[config.mk]
export PLATFORM = asap7
export DESIGN_NAME = spi_sram_dma_engine
export DESIGN_NICKNAME = d
export VERILOG_FILES = /design/src/rtl/spi_sram_dma_engine.sv
export SDC_FILE = /design/constraint.sdc
export NUM_CORES = 1
export LEC_CHECK = 0
export ABC_AREA = 0
export BUFFER_PORTS_ARGS = -buffer_cell BUFx2_ASAP7_75t_R
export CORE_MARGIN = 1.5
export CORE_UTILIZATION = 45
export CORNER = BC
export CTS_BUF_LIST = BUFx2_ASAP7_75t_R
export CTS_CLUSTER_SIZE = 12
export DETAILED_ROUTE_END_ITERATION = 6
export GPL_TIMING_DRIVEN = 1
export PLACE_DENSITY = 0.68
export SLEW_MARGIN = 10
export SYNTH_ARGS = -nofsm -noshare
export SYNTH_HDL_FRONTEND = slang
export SYNTH_SLANG_ARGS = --single-unit
[constraint.sdc]
# times in ps, capacitances in fF
create_clock -name CLK -period 300 [get_ports CLK]
set_input_delay 30 -clock CLK [delete_from_list [all_inputs] [get_ports CLK]]
set_output_delay 30 -clock CLK [all_outputs]
set_load 1 [all_outputs]
[src/rtl/spi_sram_dma_engine.sv]
// SPI master DMA engine: streams SRAM bytes out over SPI, stores received bytes back,
// or both (full duplex), for a latched address/length on one selectable chip select.
module spi_sram_dma_engine #(
    parameter int MEMORY_DATA_WIDTH = 8,
    parameter int MEMORY_ADDR_WIDTH = 9,
    parameter int RESERVED_DATA_LEN = 8,
    parameter int CS_SEL_WIDTH      = 2,
    parameter int DIV_WIDTH         = 4
) (
    input  logic                              CLK,
    input  logic                              RST,
    input  logic                              BGN,
    input  logic                              ABORT,
    input  logic [1:0]                        MODE,
    input  logic [CS_SEL_WIDTH-1:0]           CS_SEL,
    input  logic [MEMORY_ADDR_WIDTH-1:0]      ADDR_BGN,
    input  logic [RESERVED_DATA_LEN-1:0]      DATA_LEN,
    input  logic [DIV_WIDTH-1:0]              FREQ_DIV,
    input  logic [MEMORY_DATA_WIDTH-1:0]      Q,
    input  logic                              SPI_SI,
    output logic                              SCLK,
    output logic [(1<<CS_SEL_WIDTH)-1:0]      CS_N,
    output logic                              SPI_SO,
    output logic                              CEN,
    output logic                              WEN,
    output logic [MEMORY_ADDR_WIDTH-1:0]      A,
    output logic [MEMORY_DATA_WIDTH-1:0]      D,
    output logic                              BUSY,
    output logic                              DONE,
    output logic                              ABORTED
);
    localparam int W  = MEMORY_DATA_WIDTH;
    localparam int BW = (W > 1) ? $clog2(W) : 1;
    localparam logic [BW-1:0] LAST_BIT = BW'(W - 1);
    localparam logic [1:0] MODE_WR = 2'b00;
    localparam logic [1:0] MODE_RD = 2'b01;

    typedef enum logic [2:0] {IDLE, FETCH, WAIT, SHIFT, STORE, FINISH} state_t;

    state_t                     state, state_next;
    logic [1:0]                 mode_q;
    logic [CS_SEL_WIDTH-1:0]    cs_q;
    logic [MEMORY_ADDR_WIDTH-1:0] addr_q;
    logic [RESERVED_DATA_LEN-1:0] len_q;
    logic [DIV_WIDTH-1:0]       div_q, div_cnt;
    logic [BW-1:0]              bit_cnt;
    logic                       sclk_q;
    logic [W-1:0]               tx_sr, rx_sr;
    logic                       busy_q, done_q, aborted_q;

    logic start, abort_take, advance, tick, last;

    assign tick       = (div_cnt == div_q);
    assign last       = (len_q == RESERVED_DATA_LEN'(1));
    assign abort_take = (state != IDLE) && ABORT;

    always_ff @(posedge CLK) begin
        if (RST) state <= IDLE;
        else     state <= state_next;
    end

    always_comb begin
        state_next = state;
        start      = 1'b0;
        advance    = 1'b0;
        case (state)
            IDLE: begin
                if (BGN) begin
                    start = 1'b1;
                    if (DATA_LEN == '0)        state_next = FINISH;
                    else if (MODE == MODE_RD)  state_next = SHIFT;
                    else                       state_next = FETCH;
                end
            end
            FETCH: state_next = WAIT;
            WAIT:  state_next = SHIFT;
            SHIFT: begin
                // A byte ends on its last falling SCLK edge, leaving SCLK low.
                if (tick && sclk_q && bit_cnt == LAST_BIT) begin
                    if (mode_q == MODE_WR) begin
                        advance    = 1'b1;
                        state_next = last ? FINISH : FETCH;
                    end else begin
                        state_next = STORE;
                    end
                end
            end
            STORE: begin
                advance    = 1'b1;
                if (last)                  state_next = FINISH;
                else if (mode_q == MODE_RD) state_next = SHIFT;
                else                       state_next = FETCH;
            end
            FINISH:  state_next = IDLE;
            default: state_next = IDLE;
        endcase
        if (abort_take) state_next = IDLE;
    end

    always_ff @(posedge CLK) begin
        if (RST) begin
            mode_q    <= '0;
            cs_q      <= '0;
            addr_q    <= '0;
            len_q     <= '0;
            div_q     <= '0;
            div_cnt   <= '0;
            bit_cnt   <= '0;
            sclk_q    <= 1'b0;
            tx_sr     <= '0;
            rx_sr     <= '0;
            busy_q    <= 1'b0;
            done_q    <= 1'b0;
            aborted_q <= 1'b0;
        end else if (abort_take) begin
            sclk_q    <= 1'b0;
            busy_q    <= 1'b0;
            done_q    <= 1'b1;
            aborted_q <= 1'b1;
        end else begin
            if (start) begin
                mode_q    <= (MODE == 2'b11) ? MODE_WR : MODE;
                cs_q      <= CS_SEL;
                addr_q    <= ADDR_BGN;
                len_q     <= DATA_LEN;
                div_q     <= FREQ_DIV;
                div_cnt   <= '0;
                bit_cnt   <= '0;
                sclk_q    <= 1'b0;
                tx_sr     <= '0;
                busy_q    <= 1'b1;
                done_q    <= 1'b0;
                aborted_q <= 1'b0;
            end
            case (state)
                WAIT: begin
                    tx_sr   <= Q;
                    div_cnt <= '0;
                    bit_cnt <= '0;
                end
                SHIFT: begin
                    if (tick) begin
                        div_cnt <= '0;
                        sclk_q  <= ~sclk_q;
                        if (!sclk_q) begin
                            rx_sr <= {rx_sr[W-2:0], SPI_SI};
                        end else if (bit_cnt == LAST_BIT) begin
                            bit_cnt <= '0;
                        end else begin
                            bit_cnt <= bit_cnt + 1'b1;
                            tx_sr   <= {tx_sr[W-2:0], 1'b0};
                        end
                    end else begin
                        div_cnt <= div_cnt + 1'b1;
                    end
                end
                FINISH: begin
                    busy_q <= 1'b0;
                    done_q <= 1'b1;
                end
                default: ;
            endcase
            if (advance) begin
                addr_q <= addr_q + 1'b1;
                len_q  <= len_q - 1'b1;
            end
        end
    end

    // Chip select stays asserted across the inter-byte FETCH/WAIT/STORE gaps.
    always_comb begin
        CS_N = '1;
        if (state == FETCH || state == WAIT || state == SHIFT || state == STORE)
            CS_N[cs_q] = 1'b0;
    end

    assign SCLK    = sclk_q;
    assign SPI_SO  = (state == SHIFT && mode_q != MODE_RD) ? tx_sr[W-1] : 1'b0;
    assign CEN     = !(state == FETCH || state == STORE);
    assign WEN     = !(state == STORE);
    assign A       = (state == FETCH || state == STORE) ? addr_q : '0;
    assign D       = (state == STORE) ? rx_sr : '0;
    assign BUSY    = busy_q;
    assign DONE    = done_q;
    assign ABORTED = aborted_q;

endmodule

[asap7_excerpts/config.mk]
# Some lines of asap7/config.mk
# A value set with ?= is a default, which the design's own settings replace.
export DONT_USE_CELLS          = *x1p*_ASAP7* *xp*_ASAP7*
export DONT_USE_CELLS          += SDF* ICG*
export MIN_ROUTING_LAYER       ?= M2
export MIN_CLK_ROUTING_LAYER   ?= M4
export MAX_ROUTING_LAYER       ?= M7
[asap7_excerpts/tech.lef]
# Some lines of asap7/lef/asap7_tech_1x_201209.lef
LAYER M2
  TYPE ROUTING ;
  DIRECTION HORIZONTAL ;
  WIDTH 0.018 ;
  PITCH 0.045 0.036 ;
END M2
LAYER M3
  TYPE ROUTING ;
  DIRECTION VERTICAL ;
  PITCH 0.036 ;
  WIDTH 0.018 ;
END M3
LAYER M4
  TYPE ROUTING ;
  DIRECTION HORIZONTAL ;
  PITCH 0.048 ;
  WIDTH 0.024 ;
END M4
LAYER M5
  TYPE ROUTING ;
  DIRECTION VERTICAL ;
  PITCH 0.048 ;
  WIDTH 0.024 ;
END M5
LAYER M6
  TYPE ROUTING ;
  DIRECTION HORIZONTAL ;
  PITCH 0.064 ;
  WIDTH 0.032 ;
END M6
LAYER M7
  TYPE ROUTING ;
  DIRECTION VERTICAL ;
  PITCH 0.064 ;
  WIDTH 0.032 ;
  TYPE ROUTING ;
  DIRECTION VERTICAL ;
END M7
# Some lines of asap7/lef/asap7sc7p5t_28_R_1x_220121a.lef
SITE asap7sc7p5t
  CLASS CORE ;
  SIZE 0.054 BY 0.270 ;
END asap7sc7p5t
[asap7_excerpts/setRC.tcl]
# Some lines of asap7/setRC.tcl
# kohm/um and fF/um, for estimates until the routed wires are extracted.
set_layer_rc -layer M2 -resistance 4.62311E-02 -capacitance 1.84542E-01
set_layer_rc -layer M3 -resistance 3.63251E-02 -capacitance 1.53955E-01
set_layer_rc -layer M4 -resistance 2.03083E-02 -capacitance 1.89434E-01
set_layer_rc -layer M5 -resistance 1.93005E-02 -capacitance 1.71593E-01
set_layer_rc -layer M6 -resistance 1.18619E-02 -capacitance 1.76146E-01
set_layer_rc -layer M7 -resistance 1.25311E-02 -capacitance 1.47030E-01
set_wire_rc -signal -resistance 3.23151E-02 -capacitance 1.73323E-01
set_wire_rc -clock -resistance 5.13971E-02 -capacitance 1.44549E-01
[asap7_excerpts/cells.lib]
/* Excerpt of the cell library that the flow read, with its values unchanged. Cells: for some kinds
   of gate, the type with the most total area after synthesis. It also covers part of the worst
   setup path after layout. Some of that path's arcs have their delay table, in full. All files have
   the units and conditions of the first. Everything else is left out. */
/* asap7/lib/NLDM/asap7sc7p5t_AO_RVT_FF_nldm_211120.lib.gz */
library (asap7sc7p5t_AO_RVT_FF_nldm_211120) {
  delay_model : table_lookup;
  capacitive_load_unit (1,ff);
  leakage_power_unit : "1pW";
  time_unit : "1ps";
  voltage_unit : "1V";
  nom_temperature : 0;
  nom_voltage : 0.77;
  operating_conditions (PVT_0P77V_0C) {
    process : 1;
    temperature : 0;
    voltage : 0.77;
  }
  cell (AO21x1_ASAP7_75t_R) {
    area : 0.08748;
    leakage_power () {
      value : 82.0151;
    }
    pin (Y) {
      direction : output;
      function : "(A1 * A2) + (B)";
      max_capacitance : 46.08;
    }
    pin (A1) {
      direction : input;
      capacitance : 0.620008;
      rise_capacitance : 0.620008;
      fall_capacitance : 0.611597;
    }
    pin (A2) {
      direction : input;
      capacitance : 0.634173;
      rise_capacitance : 0.634173;
      fall_capacitance : 0.634001;
    }
    pin (B) {
      direction : input;
      capacitance : 0.634463;
      rise_capacitance : 0.626818;
      fall_capacitance : 0.634463;
    }
  }
}
/* asap7/lib/NLDM/asap7sc7p5t_INVBUF_RVT_FF_nldm_220122.lib.gz */
library (asap7sc7p5t_INVBUF_RVT_FF_nldm_211120) {
  lu_table_template (delay_template_7x7_x1) {
    variable_1 : input_net_transition;
    variable_2 : total_output_net_capacitance;
  }
  cell (INVx5_ASAP7_75t_R) {
    area : 0.10206;
    pin (Y) {
      direction : output;
      function : "!A";
      max_capacitance : 184.32;
      timing () {
        related_pin : "A";
        timing_sense : negative_unate;
        timing_type : combinational;
        cell_rise (delay_template_7x7_x1) {
          index_1 ("5, 10, 20, 40, 80, 160, 320");
          index_2 ("2.88, 5.76, 11.52, 23.04, 46.08, 92.16, 184.32");
          values ( \
            "4.66341, 6.25112, 9.39835, 15.57, 27.9205, 52.5381, 101.83", \
            "5.95016, 7.91316, 11.0604, 17.2807, 29.599, 54.2044, 103.497", \
            "7.76345, 10.3755, 14.3689, 20.7439, 32.9083, 57.5818, 106.967", \
            "10.2751, 13.7184, 19.1328, 27.262, 40.0194, 64.739, 113.874", \
            "13.8298, 18.3732, 25.7223, 36.6503, 53.0296, 78.6271, 127.775", \
            "19.0546, 25.2255, 34.7286, 49.5907, 71.4266, 104.524, 155.611", \
            "26.9671, 35.004, 47.7473, 67.4815, 96.847, 141.231, 207.627" \
          );
        }
      }
    }
    pin (A) {
      direction : input;
      capacitance : 3.22842;
      rise_capacitance : 3.22842;
      fall_capacitance : 3.22213;
    }
  }
}
/* asap7/lib/NLDM/asap7sc7p5t_SIMPLE_RVT_FF_nldm_211120.lib.gz */
library (asap7sc7p5t_SIMPLE_RVT_FF_nldm_250407) {
  lu_table_template (delay_template_7x7) {
    variable_1 : input_net_transition;
    variable_2 : total_output_net_capacitance;
  }
  cell (NAND2x1_ASAP7_75t_R) {
    area : 0.08748;
    cell_leakage_power : 73.0228;
    leakage_power () {
      value : 73.0228;
    }
    pin (Y) {
      direction : output;
      function : "(!A) + (!B)";
      max_capacitance : 46.08;
    }
    pin (A) {
      direction : input;
      capacitance : 1.07898;
      rise_capacitance : 1.07898;
      fall_capacitance : 1.04531;
    }
    pin (B) {
      direction : input;
      capacitance : 1.08055;
      rise_capacitance : 1.07894;
      fall_capacitance : 1.08055;
    }
  }
  cell (NOR2x1_ASAP7_75t_R) {
    area : 0.08748;
    pin (Y) {
      direction : output;
      function : "(!A * !B)";
      max_capacitance : 46.08;
      timing () {
        related_pin : "B";
        timing_sense : negative_unate;
        timing_type : combinational;
        cell_fall (delay_template_7x7) {
          index_1 ("5, 10, 20, 40, 80, 160, 320");
          index_2 ("0.72, 1.44, 2.88, 5.76, 11.52, 23.04, 46.08");
          values ( \
            "5.76459, 7.58798, 11.061, 17.8188, 31.1867, 57.8425, 111.108", \
            "7.09374, 9.07232, 12.5792, 19.3799, 32.7821, 59.4597, 112.744", \
            "8.81029, 11.4265, 15.6103, 22.5113, 35.9617, 62.696, 115.993", \
            "11.1162, 14.5169, 20.0074, 28.5541, 42.3803, 69.1332, 122.453", \
            "14.1667, 18.6409, 25.8586, 37.1815, 54.4579, 82.1005, 135.469", \
            "18.2503, 24.149, 33.5791, 48.4299, 71.3225, 106.142, 161.47", \
            "23.5388, 31.4111, 43.8414, 63.4648, 93.5587, 139.744, 209.659" \
          );
        }
      }
    }
    pin (A) {
      direction : input;
      capacitance : 1.08944;
      rise_capacitance : 1.05275;
      fall_capacitance : 1.08944;
    }
    pin (B) {
      direction : input;
      capacitance : 1.10419;
      rise_capacitance : 1.10419;
      fall_capacitance : 1.10223;
    }
  }
}
/* asap7/lib/NLDM/asap7sc7p5t_SEQ_RVT_FF_nldm_220123.lib */
library (asap7sc7p5t_SEQ_RVT_FF_nldm_220123) {
  cell (DFFHQNx1_ASAP7_75t_R) {
    area : 0.2916;
    leakage_power () {
      value : 150.698;
    }
    pin (QN) {
      direction : output;
      function : "IQN";
      max_capacitance : 46.08;
    }
    pin (CLK) {
      direction : input;
      capacitance : 0.52201;
      rise_capacitance : 0.517449;
      fall_capacitance : 0.52201;
    }
    pin (D) {
      direction : input;
      capacitance : 0.62135;
      rise_capacitance : 0.62135;
      fall_capacitance : 0.619256;
    }
    ff (IQN,IQNN) {
      clocked_on : "CLK";
      next_state : "!D";
    }
  }
}
# Word level (Yosys, flattened, before mapping)
# Index checks and enable logic that the tools add are counted.
totals:
  word_cells: 108
  reg_bits: 55
  out_inout_bits: 28
classes:
  order_cmp: 2
  addsub: 4
  n_reduce_logical: 26
  n_bitwise: 3
  mux: 45
  n_eq_ne: 14
ops:
  columns: ["operator", "count"]
  rows:
  - ["8-bit two-way mux", 7]
  - ["3-bit two-way mux", 10]
  - ["9-bit two-way mux", 3]
  - ["8-bit one-hot mux with 2 select lines", 1]
  - ["3-bit one-hot mux with 5 select lines", 1]
  - ["1-bit two-way mux", 13]
  - ["4-bit two-way mux", 3]
  - ["9-bit by 1-bit adder with 9-bit output, second input constant", 1]
  - ["3-bit == test, second input constant", 3]
  - ["3-bit nonzero test", 3]
  - ["8-bit by 1-bit == test with 1-bit output, second input constant", 1]
  - ["8-bit zero test", 1]
  - ["4-bit one-hot mux with 2 select lines", 1]
  - ["2-bit AND reduction", 4]
  - ["8-bit by 1-bit subtractor with 8-bit output, second input constant", 1]
  - ["3-bit by 2-bit == test with 1-bit output, second input constant", 2]
  - ["2-bit two-way mux", 3]
  - ["3-bit one-hot mux with 2 select lines", 1]
  - ["1-bit logical AND", 5]
  - ["4-bit by 1-bit adder with 4-bit output, second input constant", 1]
  - ["2-bit by 1-bit == test with 1-bit output, second input constant", 2]
  - ["4-bit == test", 1]
  - ["1-bit logical OR", 4]
  - ["2-bit inequality test, second input constant", 2]
  - ["17 further kinds", 20]

# Longest topological paths before layout
depth:
  ltp_word: 7
  depth_mapped: 10
  ltp_nobuf: 7

# Worst setup path after synthesis
# No wires, ideal clock.
synth_path:
  path_type: "reg-to-reg"
  from: "register div_cnt[1]"
  to: "register len_q[4]"
  path_stages_with_launch: 9
  slack_ps: 69.4
  synth_period_minus_slack_ps: 230.6
  arrival_ps: 220.5
  setup_ps: 10.1
  required_time_ps: 289.9
  path_cell_list: "DFFHQNx1 > XOR2x2 > OR4x1 > OA31x2 > AO21x1 > BUFx6f > BUFx12f > AO21x1 > OA211x2"
synth_via:
  elab_chain_cells: 7
  elab_cells_between_ends: 8
  cone_classes: "eq/ne: 1; mux: 3; reduce/logical: 4"
synth_rtl:
  columns: ["item", "line", "source"]
  rows:
  - ["from (decl)", "45", "logic [DIV_WIDTH-1:0] div_q, div_cnt;"]
  - ["from (signal assigned)", "154", "div_cnt <= div_cnt + 1'b1;"]
  - ["4-bit == test *", "53", "assign tick = (div_cnt == div_q);"]
  - ["1-bit logical AND * (2 in a row)", "79", "if (tick && sclk_q && bit_cnt == LAST_BIT) begin"]
  - ["1-bit two-way mux *", "79", null]
  - ["1-bit one-hot mux with 2 select lines *", "66", "case (state)"]
  - ["2-bit nonzero test (no source line)", null, null]
  - ["2-bit AND reduction (no source line)", null, null]
  - ["to (signal assigned)", "165", "len_q <= len_q - 1'b1;"]
  - ["to (decl)", "44", "logic [RESERVED_DATA_LEN-1:0] len_q;"]
# Mark *: on every way between the ends. The rest lies on a longest branch, timed or not.
# A chain may end at the register's enable or synchronous reset.

# Worst setup path in the final report
layout_path:
  from: "register state[1]"
  to: "register addr_q[8]"
layout_via:
  elab_chain_cells: 4
  elab_cells_between_ends: 11
  cone_classes: "eq/ne: 2; mux: 3; bitwise: 1; reduce/logical: 5"
layout_rtl:
  columns: ["item", "line", "source"]
  rows:
  - ["from (decl)", "40", "state_t state, state_next;"]
  - ["from (signal assigned)", "59", "else state <= state_next;"]
  - ["3-bit == test (tied with other cells)", "66", null]
  - ["1-bit one-hot mux with 2 select lines (tied with other cells)", "66", null]
  - ["2-bit nonzero test (no source line) / 1-bit NOT (equally long branches)", null, null]
  - ["2-bit AND reduction (no source line)", null, null]
  - ["to (signal assigned)", "164", "addr_q <= addr_q + 1'b1;"]
  - ["to (decl)", "43", "logic [MEMORY_ADDR_WIDTH-1:0] addr_q;"]
# Parallel ways exist; a longest one is shown, timed or not.

# Cells and area after synthesis, for the excerpt's cell types
synth_cells_by_type:
  columns: ["cell", "count", "total_area_um2"]
  rows:
  - ["DFFHQNx1", 55, 16.038]
  - ["NAND2x1", 38, 3.324]
  - ["AO21x1", 36, 3.149]
  - ["NOR2x1", 13, 1.137]
  - ["INVx5", 1, 0.102]
  - ["types not in the excerpt (29)", 252, 24.217]
  - ["total", 395, 47.968]

# Worst setup path after layout, arc by arc
# Extracted parasitics: loads include the wires, and delays are computed at the effective capacitance, not at the whole load.
layout_launch:
  path_type: "reg-to-reg"
  launch_clock_arrival_ps: 42.1
layout_path_arcs:
  columns: ["cell", "arc", "edge_in_out", "wire_delay_in_ps", "input_slew_ps", "fanout", "output_load_fF", "arc_delay_ps"]
  rows:
  - ["DFFHQNx1", "CLK to QN", "rise to fall", 0.0, 35.5, 8, 7.38, 61.6]
  - ["AND2x4", "B to Y", "fall to fall", 0.3, 47.6, 9, 7.96, 27.3]
  - ["AND2x4", "B to Y", "fall to fall", 1.7, 16.4, 2, 4.00, 17.8]
  - ["INVx5", "A to Y", "fall to rise", 0.3, 9.0, 10, 10.12, 8.7]
  - ["OA31x2", "B1 to Y", "rise to rise", 0.6, 16.1, 2, 1.70, 23.8]
  - ["AO21x1", "A2 to Y", "rise to rise", 0.2, 10.8, 17, 15.01, 50.8]
  - ["NOR2x1", "B to Y", "rise to fall", 1.1, 97.0, 12, 7.93, 45.7]
  - ["AO32x1", "B2 to Y", "fall to fall", 1.2, 62.5, 1, 0.69, 36.0]
layout_capture:
  arrival_ps: 319.2
  required_time_ps: 342.7
  slack_ps: 23.5

==> impl_results.md <==
- Most heavily used metal layer in global routing: M2
- Post-CTS setup-driven buffer insertion count: 0
- Global-route usage over all layers: 6.89%
- Global-route track usage on M2: 16.5%
- Net switching power: 0.250 mW
- Post-place setup slack: 21.4 ps
- Final setup slack of the worst path: 23.5 ps
- Endpoint kind of the worst setup timing path: flop
- Min Tclk post-route: 277 ps
- Global-route M4 utilization: 2.33%
- Synth Register Bits: 55
- Share of flip-flops with an asynchronous set or reset after synthesis: 0%
- Hold violation total from the final report: 0
- Transition at the pin with the smallest max-transition slack: 97.4 ps
- Total wire length after detailed routing: 1030 um
- CP Launch Type: flop
- Startpoint-to-endpoint class of the critical path: flop to flop
- Vias in the first global route: 3,443
- M3 demand-to-capacity share in global routing: 12.8%
- Fin util: 52.5%
- Die H: 13.3 um
- Total grt overflow: 0
- Wirelength per Cell: 1.95 um
- Number of optimization iterations in the first detailed-route pass: 4
- Largest net degree at the start of global routing: 27
- Average size of a mapped cell: 0.121 um2
- IR Drop Worst-Case VDD: 3.89 mV
- Fraction of final layout cells sized beyond drive strength 1: 36.7%
- Number of max-slew violations in the final report: 0
- Fraction of power spent switching nets: 34.3%
- Routed vias: 3,739
- Number of top-level pins: 66
- LEAKAGE: 34.4 nW
- Setup-violating endpoint count in the final report: 0
- Count of distinct cell types in the synthesized netlist: 34
- Leading cell types by total area after synthesis: DFFHQNx1_ASAP7_75t_R, NAND2x1_ASAP7_75t_R, AO21x1_ASAP7_75t_R, OA211x2_ASAP7_75t_R, AND3x1_ASAP7_75t_R
- Required time of the critical path: 343 ps
- Max Cap Viol: 0
- Width of the chip: 13.3 um
- First DRT Iteration DRCs: 88
- Portion of the post-synthesis area used by sequential elements: 33.4%
- Final GP Congestion: 0.522
- Max Root-Sink Buffers: 2
- Clock Power Share: 16.2%
- Share of the clock period used by the worst path: 92.2%
- Via-per-instance ratio: 7.11
- CTS tree: done
- Post-route clock skew: 5.59 ps
- Initial core utilization: 46.8%
- Fraction of power consumed by combinational cells: 35.6%
- Die Area: 178 um2
- Antenna-violating nets left: 0
- Min-delay worst type: primary input to flop
- Global-route wire length before repair: 1650 um
- Setup repair after global routing missed its margin: no
- Residual DRC count: 0
- Post-synth top flop: DFFHQNx1_ASAP7_75t_R
- Row count: 37
- Net total in the final layout: 489
- Internal power summed over all cells: 0.479 mW
- Post-synthesis cell area: 48.0 um2
- Syn_nets: 433
- Outcome: complete, no violations
- Highest Clock Rate: 3620 MHz
- Arrival time of the worst setup path: 319 ps
- Fraction of synthesized cell area taken by the top area cell type: 33.4%
- Yosys synthesis warning count: 1
- H-tree levels: 2
- Share of power burned in registers: 48.2%
- Count of buffers inserted at the top-level ports: 65
- Synthesized instance count: 395
- Power Dens Cells: 13,500 nW/um2
- Number of antenna diodes: 0
- Library cell used as clock root buffer: BUFx2_ASAP7_75t_R
- Growth of design area from synthesis to finish: 12.2%
- Library cell occupying the most area in the post-synthesis netlist: DFFHQNx1_ASAP7_75t_R
- Peak fanout along the critical path: 17
- Worst max-slew margin expressed relative to the limit: 69.6%
- Total Neg Setup Slack: 0 ps
- Dpl hpwl: 788 um
- Clk Latency, worst-skew pair: 45 ps
- Clock net sink count: 55
- Clock input transition at the sequential cells of the worst setup and hold paths: 36 ps
- Number of buffers created by CTS: 5
- Post-route total power: 0.729 mW
- CORE AREA: 102 um2
power by group through the flow:
stage	Combinational [mW]	Clock [mW]	Sequential, mW
after floorplan	0.239	0	0.354
after global placement	0.256	0	0.362
after detailed placement	0.258	0	0.363
after CTS	0.260	0.121	0.352
after global routing	0.272	0.129	0.354
final	0.259	0.118	0.352
per-layer routing:
layer  wire, um  vias up
M7            0        -
M5           44        0
M4           91       41
M6            0        0
M1            -     1502
M3          468      214
M2          422     1982
logic make-up after synthesis:
logic type	count (synthesis)	synth area share, %
compound gates	114	26.0
xor+xnor	12	4.01
buf+inv	71	9.42
flops	55	33.4
simple gates	143	27.2
through the flow:
step / cells / instance area (um2) / hold slack [ps]
2_1_floorplan: 395 / 48.0 / 34.1
3_3_place_gp: 515 / 53.1 / 34.9
3_5_place_dp: 515 / 53.1 / 35.1
4_1_cts: 525 / 53.8 / 1.63
5_1_grt: 526 / 53.8 / 0.287
6_report: 526 / 53.8 / 3.76
worst paths after layout:
kind | slack (ps) | start | end | cells after the start
setup / recovery | 23 | state[1] | addr_q[8] | 7
hold / removal | 4 | FREQ_DIV[1] | div_q[1] | 2
setup reg to reg | 23 | state[1] | addr_q[8] | 7
hold reg to reg | 37 | tx_sr[4] | tx_sr[4] | 1
layout make-up:
class                      count  area, um2
timing repair buffer          76       5.66
clock buffer                   5      0.365
fill                         562       48.7
clock inverter                 3      0.204
multi-input combinational    269       27.4
inverter                      44       2.01
sequential                    55       16.0
tap                           74       2.16
synthesized netlist by cell type (all sizes together) (2+ instances only):
master,count
OA21,18
AOI21,2
OAI21,5
DFFHQN,55
AO32,15
INV,44
OAI22,8
AND4,8
AND3,26
NAND2,38
OA211,25
OR2,7
OR4,7
AND2,16
XNOR2,7
OR3,23
BUF,27
XOR2,5
AND5,3
NOR2,13
AO21,36
placed cells by master, fill, tap and decap left out, types with 8 or more instances in the layout:
| cell | n |
|---|---|
| BUFx2_ASAP7_75t_R | 73 |
| DFFHQNx1_ASAP7_75t_R | 55 |
| INVx1_ASAP7_75t_R | 42 |
| NAND2x1_ASAP7_75t_R | 38 |
| AO21x1_ASAP7_75t_R | 36 |
| AND3x1_ASAP7_75t_R | 26 |
| OA211x2_ASAP7_75t_R | 25 |
| OR3x1_ASAP7_75t_R | 23 |
| OA21x2_ASAP7_75t_R | 18 |
| AO32x1_ASAP7_75t_R | 15 |
| AND2x2_ASAP7_75t_R | 14 |
| NOR2x1_ASAP7_75t_R | 13 |
| AND4x1_ASAP7_75t_R | 8 |
| OAI22x1_ASAP7_75t_R | 8 |
| BUFx3_ASAP7_75t_R | 8 |
flip-flops by register name (all words and copies together), names as in the netlist, 3 cells and up:
name     cells
rx_sr        8
div_q        4
tx_sr        8
state        3
len_q        8
div_cnt      4
bit_cnt      3
addr_q       9
critical path, cell delays in order, from the launching register on:
cell and delay [ps]:
DFFHQNx1_ASAP7_75t_R 62, AND2x4_ASAP7_75t_R 27, AND2x4_ASAP7_75t_R 18, INVx5_ASAP7_75t_R 9, OA31x2_ASAP7_75t_R 24, AO21x1_ASAP7_75t_R 51, NOR2x1_ASAP7_75t_R 46, AO32x1_ASAP7_75t_R 36
what timing repair did:
action,CTS,global route
endpoints found under the hold margin,2,1
hold buffers,2,1
setup endpoints to repair,0,0
gates resized for setup,0,0
Power figures use the tool's default switching activity.
